`src/rtl/psk_pkg.sv`:
```
// psk_pkg: FSM encodings and parameter defaults shared by the PSK
// transmitter and demodulator, plus a counter-width helper.
package psk_pkg;

  localparam logic [0:0] ST_IDLE    = 1'b0;
  localparam logic [0:0] ST_RUNNING = 1'b1;

  localparam int PSK_CLKS_PER_BIT_DEF    = 4;
  localparam int PSK_BITS_PER_SYMBOL_DEF = 4;
  localparam int PSK_REPEATED_SAMPLE_DEF = 30;

  // $clog2 with a 1-bit floor so single-value counters stay legal
  function automatic int cnt_w(input int v);
    return (v > 1) ? $clog2(v) : 1;
  endfunction

endpackage

```
`src/rtl/psk_bit_sampler.sv`:
```
// psk_bit_sampler: picks the bit value out of one bit period.
// Ports: din, counter_clks in; bit_o, strobe_o out.
// PSK_DEMOD_MAJORITY_EN: adds clk/rst/en and votes 2-of-3 over
// samples at C/4, C/2 and 3C/4; otherwise one mid-bit sample.
module psk_bit_sampler #(
  parameter int CLKS = 4,
  parameter int CW   = 2
) (
`ifdef PSK_DEMOD_MAJORITY_EN
  input  logic          clk,
  input  logic          rst,
  input  logic          en,
`endif
  input  logic          din,
  input  logic [CW-1:0] counter_clks,
  output logic          bit_o,
  output logic          strobe_o
);

`ifdef PSK_DEMOD_MAJORITY_EN
  localparam logic [CW-1:0] Q1 = CW'(CLKS / 4);
  localparam logic [CW-1:0] Q2 = CW'(CLKS / 2);
  localparam logic [CW-1:0] Q3 = CW'((3 * CLKS) / 4);

  if (CLKS < 4) begin : g_bad_clks
    $error("psk_bit_sampler: majority needs CLKS >= 4");
  end

  logic v0_q, v0_d;
  logic v1_q, v1_d;

  always_comb begin
    v0_d = v0_q;
    v1_d = v1_q;
    if (en && counter_clks == Q1) v0_d = din;
    if (en && counter_clks == Q2) v1_d = din;
  end

  always_ff @(posedge clk) begin
    if (rst) begin
      v0_q <= 1'b0;
      v1_q <= 1'b0;
    end else begin
      v0_q <= v0_d;
      v1_q <= v1_d;
    end
  end

  // third vote is the live line value
  assign strobe_o = (counter_clks == Q3);
  assign bit_o    = (v0_q & v1_q) | (v0_q & din) | (v1_q & din);
`else
  localparam logic [CW-1:0] MID = CW'(CLKS / 2);

  assign strobe_o = (counter_clks == MID);
  assign bit_o    = din;
`endif

endmodule

```
`src/rtl/psk_demodulator.sv`:
```
// psk_demodulator: recovers repeated PSK symbols into 8-bit FIFO words.
// Ports: clk, rst (sync, high), enable, din, sof, full in;
// write, data[7:0], mismatch, overflow out.
// PSK_DEMOD_MAJORITY_EN selects 2-of-3 bit voting in psk_bit_sampler.
module psk_demodulator
  import psk_pkg::*;
#(
  parameter int PSK_CLKS_PER_BIT    = PSK_CLKS_PER_BIT_DEF,
  parameter int PSK_BITS_PER_SYMBOL = PSK_BITS_PER_SYMBOL_DEF,
  parameter int PSK_REPEATED_SAMPLE = PSK_REPEATED_SAMPLE_DEF
) (
  input  logic       clk,
  input  logic       rst,
  input  logic       enable,
  input  logic       din,
  input  logic       sof,
  input  logic       full,
  output logic       write,
  output logic [7:0] data,
  output logic       mismatch,
  output logic       overflow
);

  localparam int CW = cnt_w(PSK_CLKS_PER_BIT);
  localparam int BW = cnt_w(PSK_BITS_PER_SYMBOL);
  localparam int RW = cnt_w(PSK_REPEATED_SAMPLE);

  localparam logic [CW-1:0] CLK_LAST = CW'(PSK_CLKS_PER_BIT - 1);
  localparam logic [BW-1:0] BIT_LAST = BW'(PSK_BITS_PER_SYMBOL - 1);
  localparam logic [RW-1:0] REP_LAST = RW'(PSK_REPEATED_SAMPLE - 1);

  logic [0:0]    st_q, st_d;
  logic [CW-1:0] cnt_clks_q, cnt_clks_d;
  logic [BW-1:0] cnt_bits_q, cnt_bits_d;
  logic [RW-1:0] rep_q, rep_d;
  logic [7:0]    cur_word_q, cur_word_d;
  logic [7:0]    ref_word_q, ref_word_d;
  logic          acc_q, acc_d;
  logic          write_q, write_d;
  logic [7:0]    data_q, data_d;
  logic          mismatch_q, mismatch_d;
  logic          overflow_q, overflow_d;

  logic       running;
  logic       smp_gate;
  logic       raw_bit;
  logic       raw_stb;
  logic       smp_stb;
  logic [7:0] word_now;
  logic [7:0] ref_now;
  logic       acc_now;

  assign running  = (st_q == ST_RUNNING);
  // sof cycles are clk 0 of a fresh sample, never a sample point
  assign smp_gate = enable & running & ~sof;
  assign smp_stb  = raw_stb & smp_gate;

  psk_bit_sampler #(
    .CLKS (PSK_CLKS_PER_BIT),
    .CW   (CW)
  ) u_sampler (
`ifdef PSK_DEMOD_MAJORITY_EN
    .clk          (clk),
    .rst          (rst),
    .en           (smp_gate),
`endif
    .din          (din),
    .counter_clks (cnt_clks_q),
    .bit_o        (raw_bit),
    .strobe_o     (raw_stb)
  );

  always_comb begin
    st_d       = st_q;
    cnt_clks_d = cnt_clks_q;
    cnt_bits_d = cnt_bits_q;
    rep_d      = rep_q;
    cur_word_d = cur_word_q;
    ref_word_d = ref_word_q;
    acc_d      = acc_q;
    data_d     = data_q;
    // status outputs are strict one-cycle pulses, even across enable=0
    write_d    = 1'b0;
    mismatch_d = 1'b0;
    overflow_d = 1'b0;

    // the last bit can land on the symbol-end cycle, so fold it in now
    word_now = cur_word_q;
    if (smp_stb) word_now[cnt_bits_q] = raw_bit;

    ref_now = (rep_q == '0) ? word_now : ref_word_q;
    acc_now = (rep_q == '0) ? 1'b0
            : (acc_q | (word_now != ref_word_q));

    if (enable) begin
      if (sof) begin
        st_d       = ST_RUNNING;
        cnt_clks_d = CW'(1);
        cnt_bits_d = '0;
        rep_d      = '0;
        cur_word_d = '0;
        acc_d      = 1'b0;
      end else if (running) begin
        cur_word_d = word_now;
        if (cnt_clks_q == CLK_LAST) begin
          cnt_clks_d = '0;
          if (cnt_bits_q == BIT_LAST) begin
            cnt_bits_d = '0;
            cur_word_d = '0;
            ref_word_d = ref_now;
            acc_d      = acc_now;
            if (rep_q == REP_LAST) begin
              rep_d = '0;
              if (full) begin
                overflow_d = 1'b1;
              end else begin
                write_d    = 1'b1;
                data_d     = ref_now;
                mismatch_d = acc_now;
              end
            end else begin
              rep_d = rep_q + 1'b1;
            end
          end else begin
            cnt_bits_d = cnt_bits_q + 1'b1;
          end
        end else begin
          cnt_clks_d = cnt_clks_q + 1'b1;
        end
      end
    end
  end

  always_ff @(posedge clk) begin
    if (rst) begin
      st_q       <= ST_IDLE;
      cnt_clks_q <= '0;
      cnt_bits_q <= '0;
      rep_q      <= '0;
      cur_word_q <= '0;
      ref_word_q <= '0;
      acc_q      <= 1'b0;
      write_q    <= 1'b0;
      data_q     <= '0;
      mismatch_q <= 1'b0;
      overflow_q <= 1'b0;
    end else begin
      st_q       <= st_d;
      cnt_clks_q <= cnt_clks_d;
      cnt_bits_q <= cnt_bits_d;
      rep_q      <= rep_d;
      cur_word_q <= cur_word_d;
      ref_word_q <= ref_word_d;
      acc_q      <= acc_d;
      write_q    <= write_d;
      data_q     <= data_d;
      mismatch_q <= mismatch_d;
      overflow_q <= overflow_d;
    end
  end

  assign write    = write_q;
  assign data     = data_q;
  assign mismatch = mismatch_q;
  assign overflow = overflow_q;

endmodule

```
`config.mk`:
```
export PLATFORM = asap7
export DESIGN_NAME = psk_demodulator
export DESIGN_NICKNAME = d
export VERILOG_FILES = /design/src/rtl/psk_pkg.sv /design/src/rtl/psk_bit_sampler.sv /design/src/rtl/psk_demodulator.sv
export SDC_FILE = /design/constraint.sdc
export NUM_CORES = 1
export LEC_CHECK = 0
export BUFFER_PORTS_ARGS = -buffer_cell BUFx2_ASAP7_75t_R
export CAP_MARGIN = 0
export CORE_UTILIZATION = 40
export CORNER = TC
export DETAILED_ROUTE_END_ITERATION = 6
export GPL_TIMING_DRIVEN = 0
export SKIP_CTS_REPAIR_TIMING = 1
export SLEW_MARGIN = 20
export SYNTH_ARGS = -nofsm -noshare
export SYNTH_HDL_FRONTEND = slang
export SYNTH_SLANG_ARGS = --single-unit
```
`constraint.sdc`:
```
# times in ps, capacitances in fF
create_clock -name clk -period 260 [get_ports clk]
set_clock_uncertainty 10 [all_clocks]
set_input_delay 0 -clock clk [delete_from_list [all_inputs] [get_ports clk]]
set_output_delay 0 -clock clk [all_outputs]
set_load 1 [all_outputs]
```
==> results of run 1 <==
-- report_power, final --
| group | internal, mW | leakage (nW) | switching [mW] |
|---|---|---|---|
| registers | 0.154 | 7.50 | 0.000865 |
| logic | 0.0123 | 25.7 | 0.0123 |
| clock network | 0.0806 | 1.50 | 0.0566 |
-- worst reg2reg max path: stages, from the launching register on --
cell and delay (ps):
DFFHQNx2 74, BUFx3 26, NOR2x1 13, AND4x2 49, AOI22x1 13, OR2x2 24
OR5x1 55, AO32x1 33
-- sequential cells by signal, indices dropped and copies added (netlist names) --
name and cells:
write 1, acc_q 1, cur_word_q 4, overflow 1, mismatch 1, data 8, cnt_clks_q 2, cnt_bits_q 2
ref_word_q 8, running 1, rep_q 5
-- cell type report --
| type | instances | area, µm² | area share, % |
|---|---|---|---|
| Timing Repair Buffer | 44 | 3.50 | 10.5 |
| Clock buffer | 8 | 1.12 | 3.38 |
| Sequential cell | 34 | 9.93 | 29.9 |
| Tap cell | 58 | 1.69 | 5.10 |
| Inverter | 30 | 1.36 | 4.09 |
| Buffer | 7 | 0.802 | 2.42 |
| Multi-Input combinational cell | 140 | 14.8 | 44.5 |
-- synthesized netlist by cell type, drive strengths merged --
library cell  number  area, µm²
NOR3               1      0.160
AOI22              1      0.146
OR2                9      0.875
OR5                2      0.233
OAI21              2      0.233
OR4                1      0.102
NAND2             14       1.22
OAI22              4      0.583
INV               30       1.36
AND2               9      0.846
DFFHQN            34       9.91
AO32               1      0.117
AOI21              6      0.700
OA211              7      0.816
AOI221             1      0.204
AOI211             4      0.700
AND3               7      0.612
OA21              20       2.04
OR3               10      0.875
AO21              11      0.962
NOR2              22       2.10
BUF                7      0.729
AND4               5      0.539
AND5               2      0.233
XNOR2              1      0.160
-- cells by family after synthesis --
group,Yosys count
compound gates,57
xor+xnor,1
buf+inv,37
flops,34
simple gates,82
-- metal layers --
layer | part of all wire [%] | global-route usage, % | up-vias
M3 | 49 | 11.1 | 74
M6 | 0 | 0 | 0
M2 | 41 | 12.2 | 1027
M4 | 6.9 | 2.27 | 15
M5 | 3.0 | 1.82 | 0
M7 | 0 | 0 | -
M1 | - | - | 816
-- through the flow --
stage,utilization (%),setup WS (ps),hold slack [ps],setup TNS [ps]
after global placement,46.1,-44.7,10.8,-601
final,52.3,-36.4,0.645,-484
after CTS,47.9,-46.1,-54.1,-685
after floorplan,-,-30.2,-8.15,-255
after detailed placement,46.1,-45.4,11.2,-613
after global routing,52.3,-43.0,1.90,-635
-- worst max-delay path by stage --
stage | to | from | cells past startpoint
after CTS | data[2]$_SDFFE_PP0P_ | cnt_clks_q[1]$_SDFFE_PP0P_ | 7
after global placement | data[2]$_SDFFE_PP0P_ | cnt_clks_q[1]$_SDFFE_PP0P_ | 7
after floorplan | data[2]$_SDFFE_PP0P_ | cnt_clks_q[1]$_SDFFE_PP0P_ | 7
after detailed placement | data[2]$_SDFFE_PP0P_ | cnt_clks_q[1]$_SDFFE_PP0P_ | 7
final | acc_q$_SDFFE_PP0P_ | cnt_clks_q[1]$_SDFFE_PP0P_ | 7
after global routing | data[2]$_SDFFE_PP0P_ | running$_SDFFE_PP0P_ | 8
==> impl_metrics.ini, run 1 <==
[die]
rows = 29
core_area_um2 = 63.4
initial_core_util_pct = 41.7
die_w_um = 10.1
ios = 17
die_height_um = 10.1
die_area_um2 = 103

[grt]
grt_max_degree = 12
grt_pass1_wl_um = 728
grt_use_total_pct = 5.64
grt_pass1_vias = 1696
overflow = 0

[critical_path]
worstSetupStartpointType = flip-flop
required_ps = 304
worstPathCellList = BUFx3 -> NOR2x1 -> AND4x2 -> AOI22x1 -> OR2x2 -> OR5x1 -> AO32x1
cpPeakStageDelay_ps = 74
crit_family = simple AND/OR/NAND/NOR gates
r2r_end = acc_q$_SDFFE_PP0P_
end_kind = flip-flop
crit_path_top_delay_cell = DFFHQNx2
crit_fanout = 6
cp_num_buf_inv = 1
worstPathArrival_ps = 340
rr_worst_depth = 7
criticalPathCategory = flip-flop to flip-flop
r2r_slack_ps = -36
worstReg2RegStart = cnt_clks_q[1]$_SDFFE_PP0P_

[timing]
fin_crit_sh_pct = 114
slew_headroom_pct = 78.6
setup_viol = 22
min_period_ps = 296
setup_slack_ps = -36.4
worst_pin_slew_ps = 68.5
drv_slew = 0
grt_setup_unrepaired = yes
hold_viol = 0
max_freq_mhz = 3370

[synth]
synth_area_um2 = 26.5
synth_xor_area_share_pct = 0.606
ys_ff_latch = 34
synthAdderAreaFrac_pct = 0
postSynthCellCount = 211
syn_nets = 217
yosys.area_share.simple_pct = 29.5
synth_comb_area_leader = simple AND/OR/NAND/NOR gates
yosysSeqAreaShare_pct = 37.5
yosysWarnings = 1
synth-compound-area-share_pct = 24.6
syn_avg_cell_area_um2 = 0.125
synth.distinct_cells = 31

[routing]
via_count = 1932
wl_per_cell_um = 1.44
drc = 0
m4_length_um = 32
first_iter_violations = 38
wl_m2_um = 190
dr_wl_m3_um = 225
vias_per_cell = 6.02
postRouteAntennaNets = 0
firstDrtPassIters = 2
drt-total-wl_um = 462

[cells_and_area]
finalNonFillerCells = 321
antenna_cells = 0
syn2layout_area_growth_pct = 25.3
final_cell_mix = BUFx2 (36), DFFHQNx1 (33), INVx1 (29)
final_common_cell = BUFx2
fillCellCount = 348
fin_area_um2 = 33.2
finalNetCount = 268
drive_gt1_share_pct = 44.5

[cts]
clkTransAtPathRegs_ps = 35
clock_sinks = 34
htreeDepth = 2
cts-root-buf = BUFx2
clkLatencyLatePin_ps = 53
cts_tree = built
cts.path.max_buffers = 2
cts_buffers = 5

[power_and_ir_drop]
p_leak_nw = 34.7
p_per_area_mw_per_mm2 = 9560
peakVddDrop_mv = 3.33
finalPower_mw = 0.317

[placed_design]
placed_area_um2 = 29.3
gp_congestion = 0.508
dp_hpwl_um = 334
placed_cells = 284
portBuffers = 15

[hold_path]
whs_path_depth = 4
hp-start = din
whs_endpoint = cur_word_q[3]$_SDFFE_PP0P_
min_path_type = primary input to flip-flop

[status]
violations = negative setup slack
outcome = finished, violations left

[job]
drv_cap = 0
(Power assumes the default switching activity.)
==> run 2, diff against run 1 <==
--- a/config.mk
+++ b/config.mk
@@ -13,2 +13,3 @@
 export GPL_TIMING_DRIVEN = 0
+export PLACE_DENSITY = 0.7
 export SKIP_CTS_REPAIR_TIMING = 1
==> constraint.sdc (replaced) <==
# times in ps, capacitances in fF
create_clock -name clk -period 260 [get_ports clk]
set_clock_uncertainty 10 [all_clocks]
set_input_delay 52 -clock clk [delete_from_list [all_inputs] [get_ports clk]]
set_output_delay 52 -clock clk [all_outputs]
set_load 1 [all_outputs]
==> impl_metrics.ini, run 2 (same netlist as run 1, synthesis figures left out) <==
[cells_and_area]
fin_area_um2 = 32.5
antenna_cells = 0
finalNonFillerCells = 310
finalNetCount = 257
final_common_cell = DFFHQNx1
final_cell_mix = DFFHQNx1 (33), INVx1 (29), BUFx2 (24)
syn2layout_area_growth_pct = 22.9
drive_gt1_share_pct = 42.1

[cts]
cts_tree = built
htreeDepth = 2
cts-root-buf = BUFx2
cts_buffers = 5
cts.path.max_buffers = 2
clkLatencyLatePin_ps = 54
clock_sinks = 34
clkTransAtPathRegs_ps = 35

[routing]
postRouteAntennaNets = 0
vias_per_cell = 6.06
drt-total-wl_um = 454
via_count = 1880
firstDrtPassIters = 3
drc = 0
wl_per_cell_um = 1.46
first_iter_violations = 23

[critical_path]
required_ps = 294
worstPathArrival_ps = 332
end_kind = flip-flop
criticalPathCategory = flip-flop to flip-flop
crit_fanout = 8
worstSetupStartpointType = flip-flop

[placed_design]
placed_cells = 284
gp_congestion = 0.518
portBuffers = 15
dp_hpwl_um = 329
placed_area_um2 = 29.3

[grt]
grt_pass1_vias = 1669
grt_max_degree = 12
grt_use_total_pct = 5.48
grt_pass1_wl_um = 706
overflow = 0

[timing]
max_freq_mhz = 3360
drv_slew = 0
grt_setup_unrepaired = yes
fin_crit_sh_pct = 115
slew_headroom_pct = 78.1
hold_viol = 0
worst_pin_slew_ps = 70.0
setup_slack_ps = -38.0
setup_viol = 24
min_period_ps = 298

[power_and_ir_drop]
p_per_area_mw_per_mm2 = 9710
combPwrFrac_pct = 7.2
netSwitchingPower_mw = 0.0698
seqPwrFrac_pct = 49.2
netSwitchingFraction_pct = 22.1
p_leak_nw = 34.4
finalPower_mw = 0.316
internal_power_mw = 0.246
peakVddDrop_mv = 2.95
clkPwrFrac_pct = 43.6

[die]
die_height_um = 10.1
ios = 17
initial_core_util_pct = 41.7
die_area_um2 = 103
rows = 29
die_w_um = 10.1
core_area_um2 = 63.4

[status]
outcome = finished, violations left
violations = negative setup slack

[job]
drv_cap = 0

[hold_path]
min_path_type = primary input to flip-flop
## run 2: power groups by stage
stage | Sequential [mW] | Combinational, mW | Clock [mW]
2_1_floorplan | 0.162 | 0.0149 | 0
5_1_grt | 0.155 | 0.0238 | 0.144
3_5_place_dp | 0.163 | 0.0182 | 0
4_1_cts | 0.155 | 0.0182 | 0.139
6_report | 0.155 | 0.0228 | 0.138
3_3_place_gp | 0.163 | 0.0180 | 0
## run 2: cell type report
class | instances | area [µm²]
Timing Repair Buffer | 33 | 2.89
Multi-Input combinational cell | 140 | 14.7
Clock buffer | 8 | 1.12
Inverter | 30 | 1.36
Buffer | 7 | 0.802
Tap cell | 58 | 1.69
Sequential cell | 34 | 9.93
Fill cell | 320 | 30.9
## run 2: per-stage QoR
stage	hold WS (ps)	setup TNS, ps	worst slack, ps	utilization (%)
after floorplan	40.9	-255	-30.2	-
after global placement	42.4	-600	-44.7	46.1
after detailed placement	42.6	-625	-45.1	46.1
after CTS	-2.23	-671	-45.9	47.9
after global routing	13.4	-681	-44.6	51.3
final	17.2	-516	-38.0	51.3
## run 2: path summary, 6_finish.rpt
| path | start | end | slack [ps] | cells past startpoint |
|---|---|---|---|---|
| max | running$_SDFFE_PP0P_ | data[3]$_SDFFE_PP0P_ | -38 | 8 |
| min | full | overflow$_SDFF_PP0_ | 17 | 3 |
| max reg2reg | running$_SDFFE_PP0P_ | data[3]$_SDFFE_PP0P_ | -38 | 8 |
| min reg2reg | data[6]$_SDFFE_PP0P_ | data[6]$_SDFFE_PP0P_ | 41 | 1 |
## run 2: critical path, stage by stage, from the launching register on
cell and delay (ps):
DFFHQNx1 59, BUFx6f 23, OR3x1 30, OR3x2 43
OR2x6 31, OR3x1 32, BUFx6f 23, OA21x2 23
NOR2x2 9
## run 2: metal layers
layer / global-route usage (%) / vias up / wire length, µm
M7: 0 / - / 0
M6: 0 / 0 / 0
M5: 1.86 / 0 / 12
M4: 2.15 / 15 / 34
M3: 10.6 / 90 / 225
M2: 12.2 / 981 / 181
M1: - / 794 / -
==> run 3, diff against run 2 <==
Settings changed: BUFFER_PORTS_ARGS -buffer_cell BUFx2_ASAP7_75t_R to -buffer_cell BUFx4_ASAP7_75t_R.
==> impl_metrics.ini, run 3 (same netlist as run 1, synthesis figures left out) <==
[cts]
cts_tree = built
clkTransAtPathRegs_ps = 36
htreeDepth = 2
clkLatencyLatePin_ps = 53
cts_buffers = 5
cts-root-buf = BUFx2
cts.path.max_buffers = 2
clock_sinks = 34

[critical_path]
worstPathCellList = BUFx6f -> OR3x1 -> OR3x2 -> OR2x6 -> OR3x1 -> BUFx6f -> OA21x2 -> NOR2x2
worstSetupStartpointType = flip-flop
crit_family = simple AND/OR/NAND/NOR gates
crit_fanout = 8
crit_path_top_delay_cell = DFFHQNx1
cpPeakStageDelay_ps = 59
end_kind = flip-flop
r2r_slack_ps = -38
required_ps = 292
criticalPathCategory = flip-flop to flip-flop
cp_num_buf_inv = 2
worstPathArrival_ps = 330

[grt]
busiest_layer = M2
m2_usage_pct = 12.7
grt_max_degree = 12
grt_pass1_wl_um = 741
grt_pass1_vias = 1697
use_m3_pct = 11.3
grt_util_m4_pct = 2.11
overflow = 0
grt_use_total_pct = 5.72

[routing]
vias_per_cell = 6.14
via_count = 1843
wl_per_cell_um = 1.46
firstDrtPassIters = 4
drc = 0
drt-total-wl_um = 439
first_iter_violations = 20
postRouteAntennaNets = 0

[timing]
slew_headroom_pct = 78.4
drv_slew = 0
hold-worst-slack_ps = 6.64
setup_slack_ps = -38.1
hold_viol = 0
grt_setup_unrepaired = yes
max_freq_mhz = 3350
setup_viol = 23
min_period_ps = 298
worst_pin_slew_ps = 69.2
fin_crit_sh_pct = 115

[die]
die_height_um = 10.1
rows = 29
die_w_um = 10.1
core_area_um2 = 63.4
die_area_um2 = 103
initial_core_util_pct = 41.7
ios = 17

[power_and_ir_drop]
p_per_area_mw_per_mm2 = 8300
peakVddDrop_mv = 2.10
p_leak_nw = 32.8
finalPower_mw = 0.261

[placed_design]
gp_congestion = 0.516
portBuffers = 15
placed_area_um2 = 29.7
dp_hpwl_um = 338
placed_cells = 284

[cells_and_area]
finalNonFillerCells = 300
fin_area_um2 = 31.4
drive_gt1_share_pct = 39.3
final_common_cell = DFFHQNx1
final_cell_mix = DFFHQNx1 (33), INVx1 (29), OA21x2 (20)
finalNetCount = 247
fin_util_pct = 49.5
syn2layout_area_growth_pct = 18.7
antenna_cells = 0

[hold_path]
min_path_type = primary input to flip-flop

[status]
violations = negative setup slack
outcome = finished, violations left

[job]
drv_cap = 0
-- run 3: area by class of cell --
cell class | count | area (µm²)
Inverter | 30 | 1.36
Clock inverter | 2 | 0.146
Multi-Input combinational cell | 140 | 14.7
Sequential cell | 34 | 9.93
Clock buffer | 6 | 0.481
Fill cell | 325 | 32.0
Buffer | 7 | 0.802
Timing Repair Buffer | 23 | 2.35
Tap cell | 58 | 1.69
-- run 3: worst paths after layout --
check | from | end | depth (start not counted)
worst min-delay path | full | overflow$_SDFF_PP0_ | 2
worst min register to register | data[5]$_SDFFE_PP0P_ | data[5]$_SDFFE_PP0P_ | 1
worst max register to register | running$_SDFFE_PP0P_ | data[2]$_SDFFE_PP0P_ | 8
worst max-delay path | running$_SDFFE_PP0P_ | data[2]$_SDFFE_PP0P_ | 8
-- run 3: report_power, final --
part,switching (mW),internal (mW)
sequential,0.000968,0.154
clock,0.0550,0.0298
combinational,0.0111,0.00940
-- run 3: stage by stage --
| step | setup WS (ps) | TNS [ps] |
|---|---|---|
| after floorplan | -30.2 | -255 |
| after global placement | -48.5 | -612 |
| after detailed placement | -49.1 | -636 |
| after CTS | -45.2 | -658 |
| after global routing | -46.2 | -711 |
| final | -38.1 | -528 |
-- run 3: metal layers --
layer | part of all wire [%] | vias to the layer above | routed length (µm)
M3 | 50 | 69 | 221
M6 | 0 | 0 | 0
M1 | - | 774 | -
M4 | 6.4 | 13 | 28
M5 | 2.1 | 0 | 9
M7 | 0 | - | 0
M2 | 41 | 987 | 180
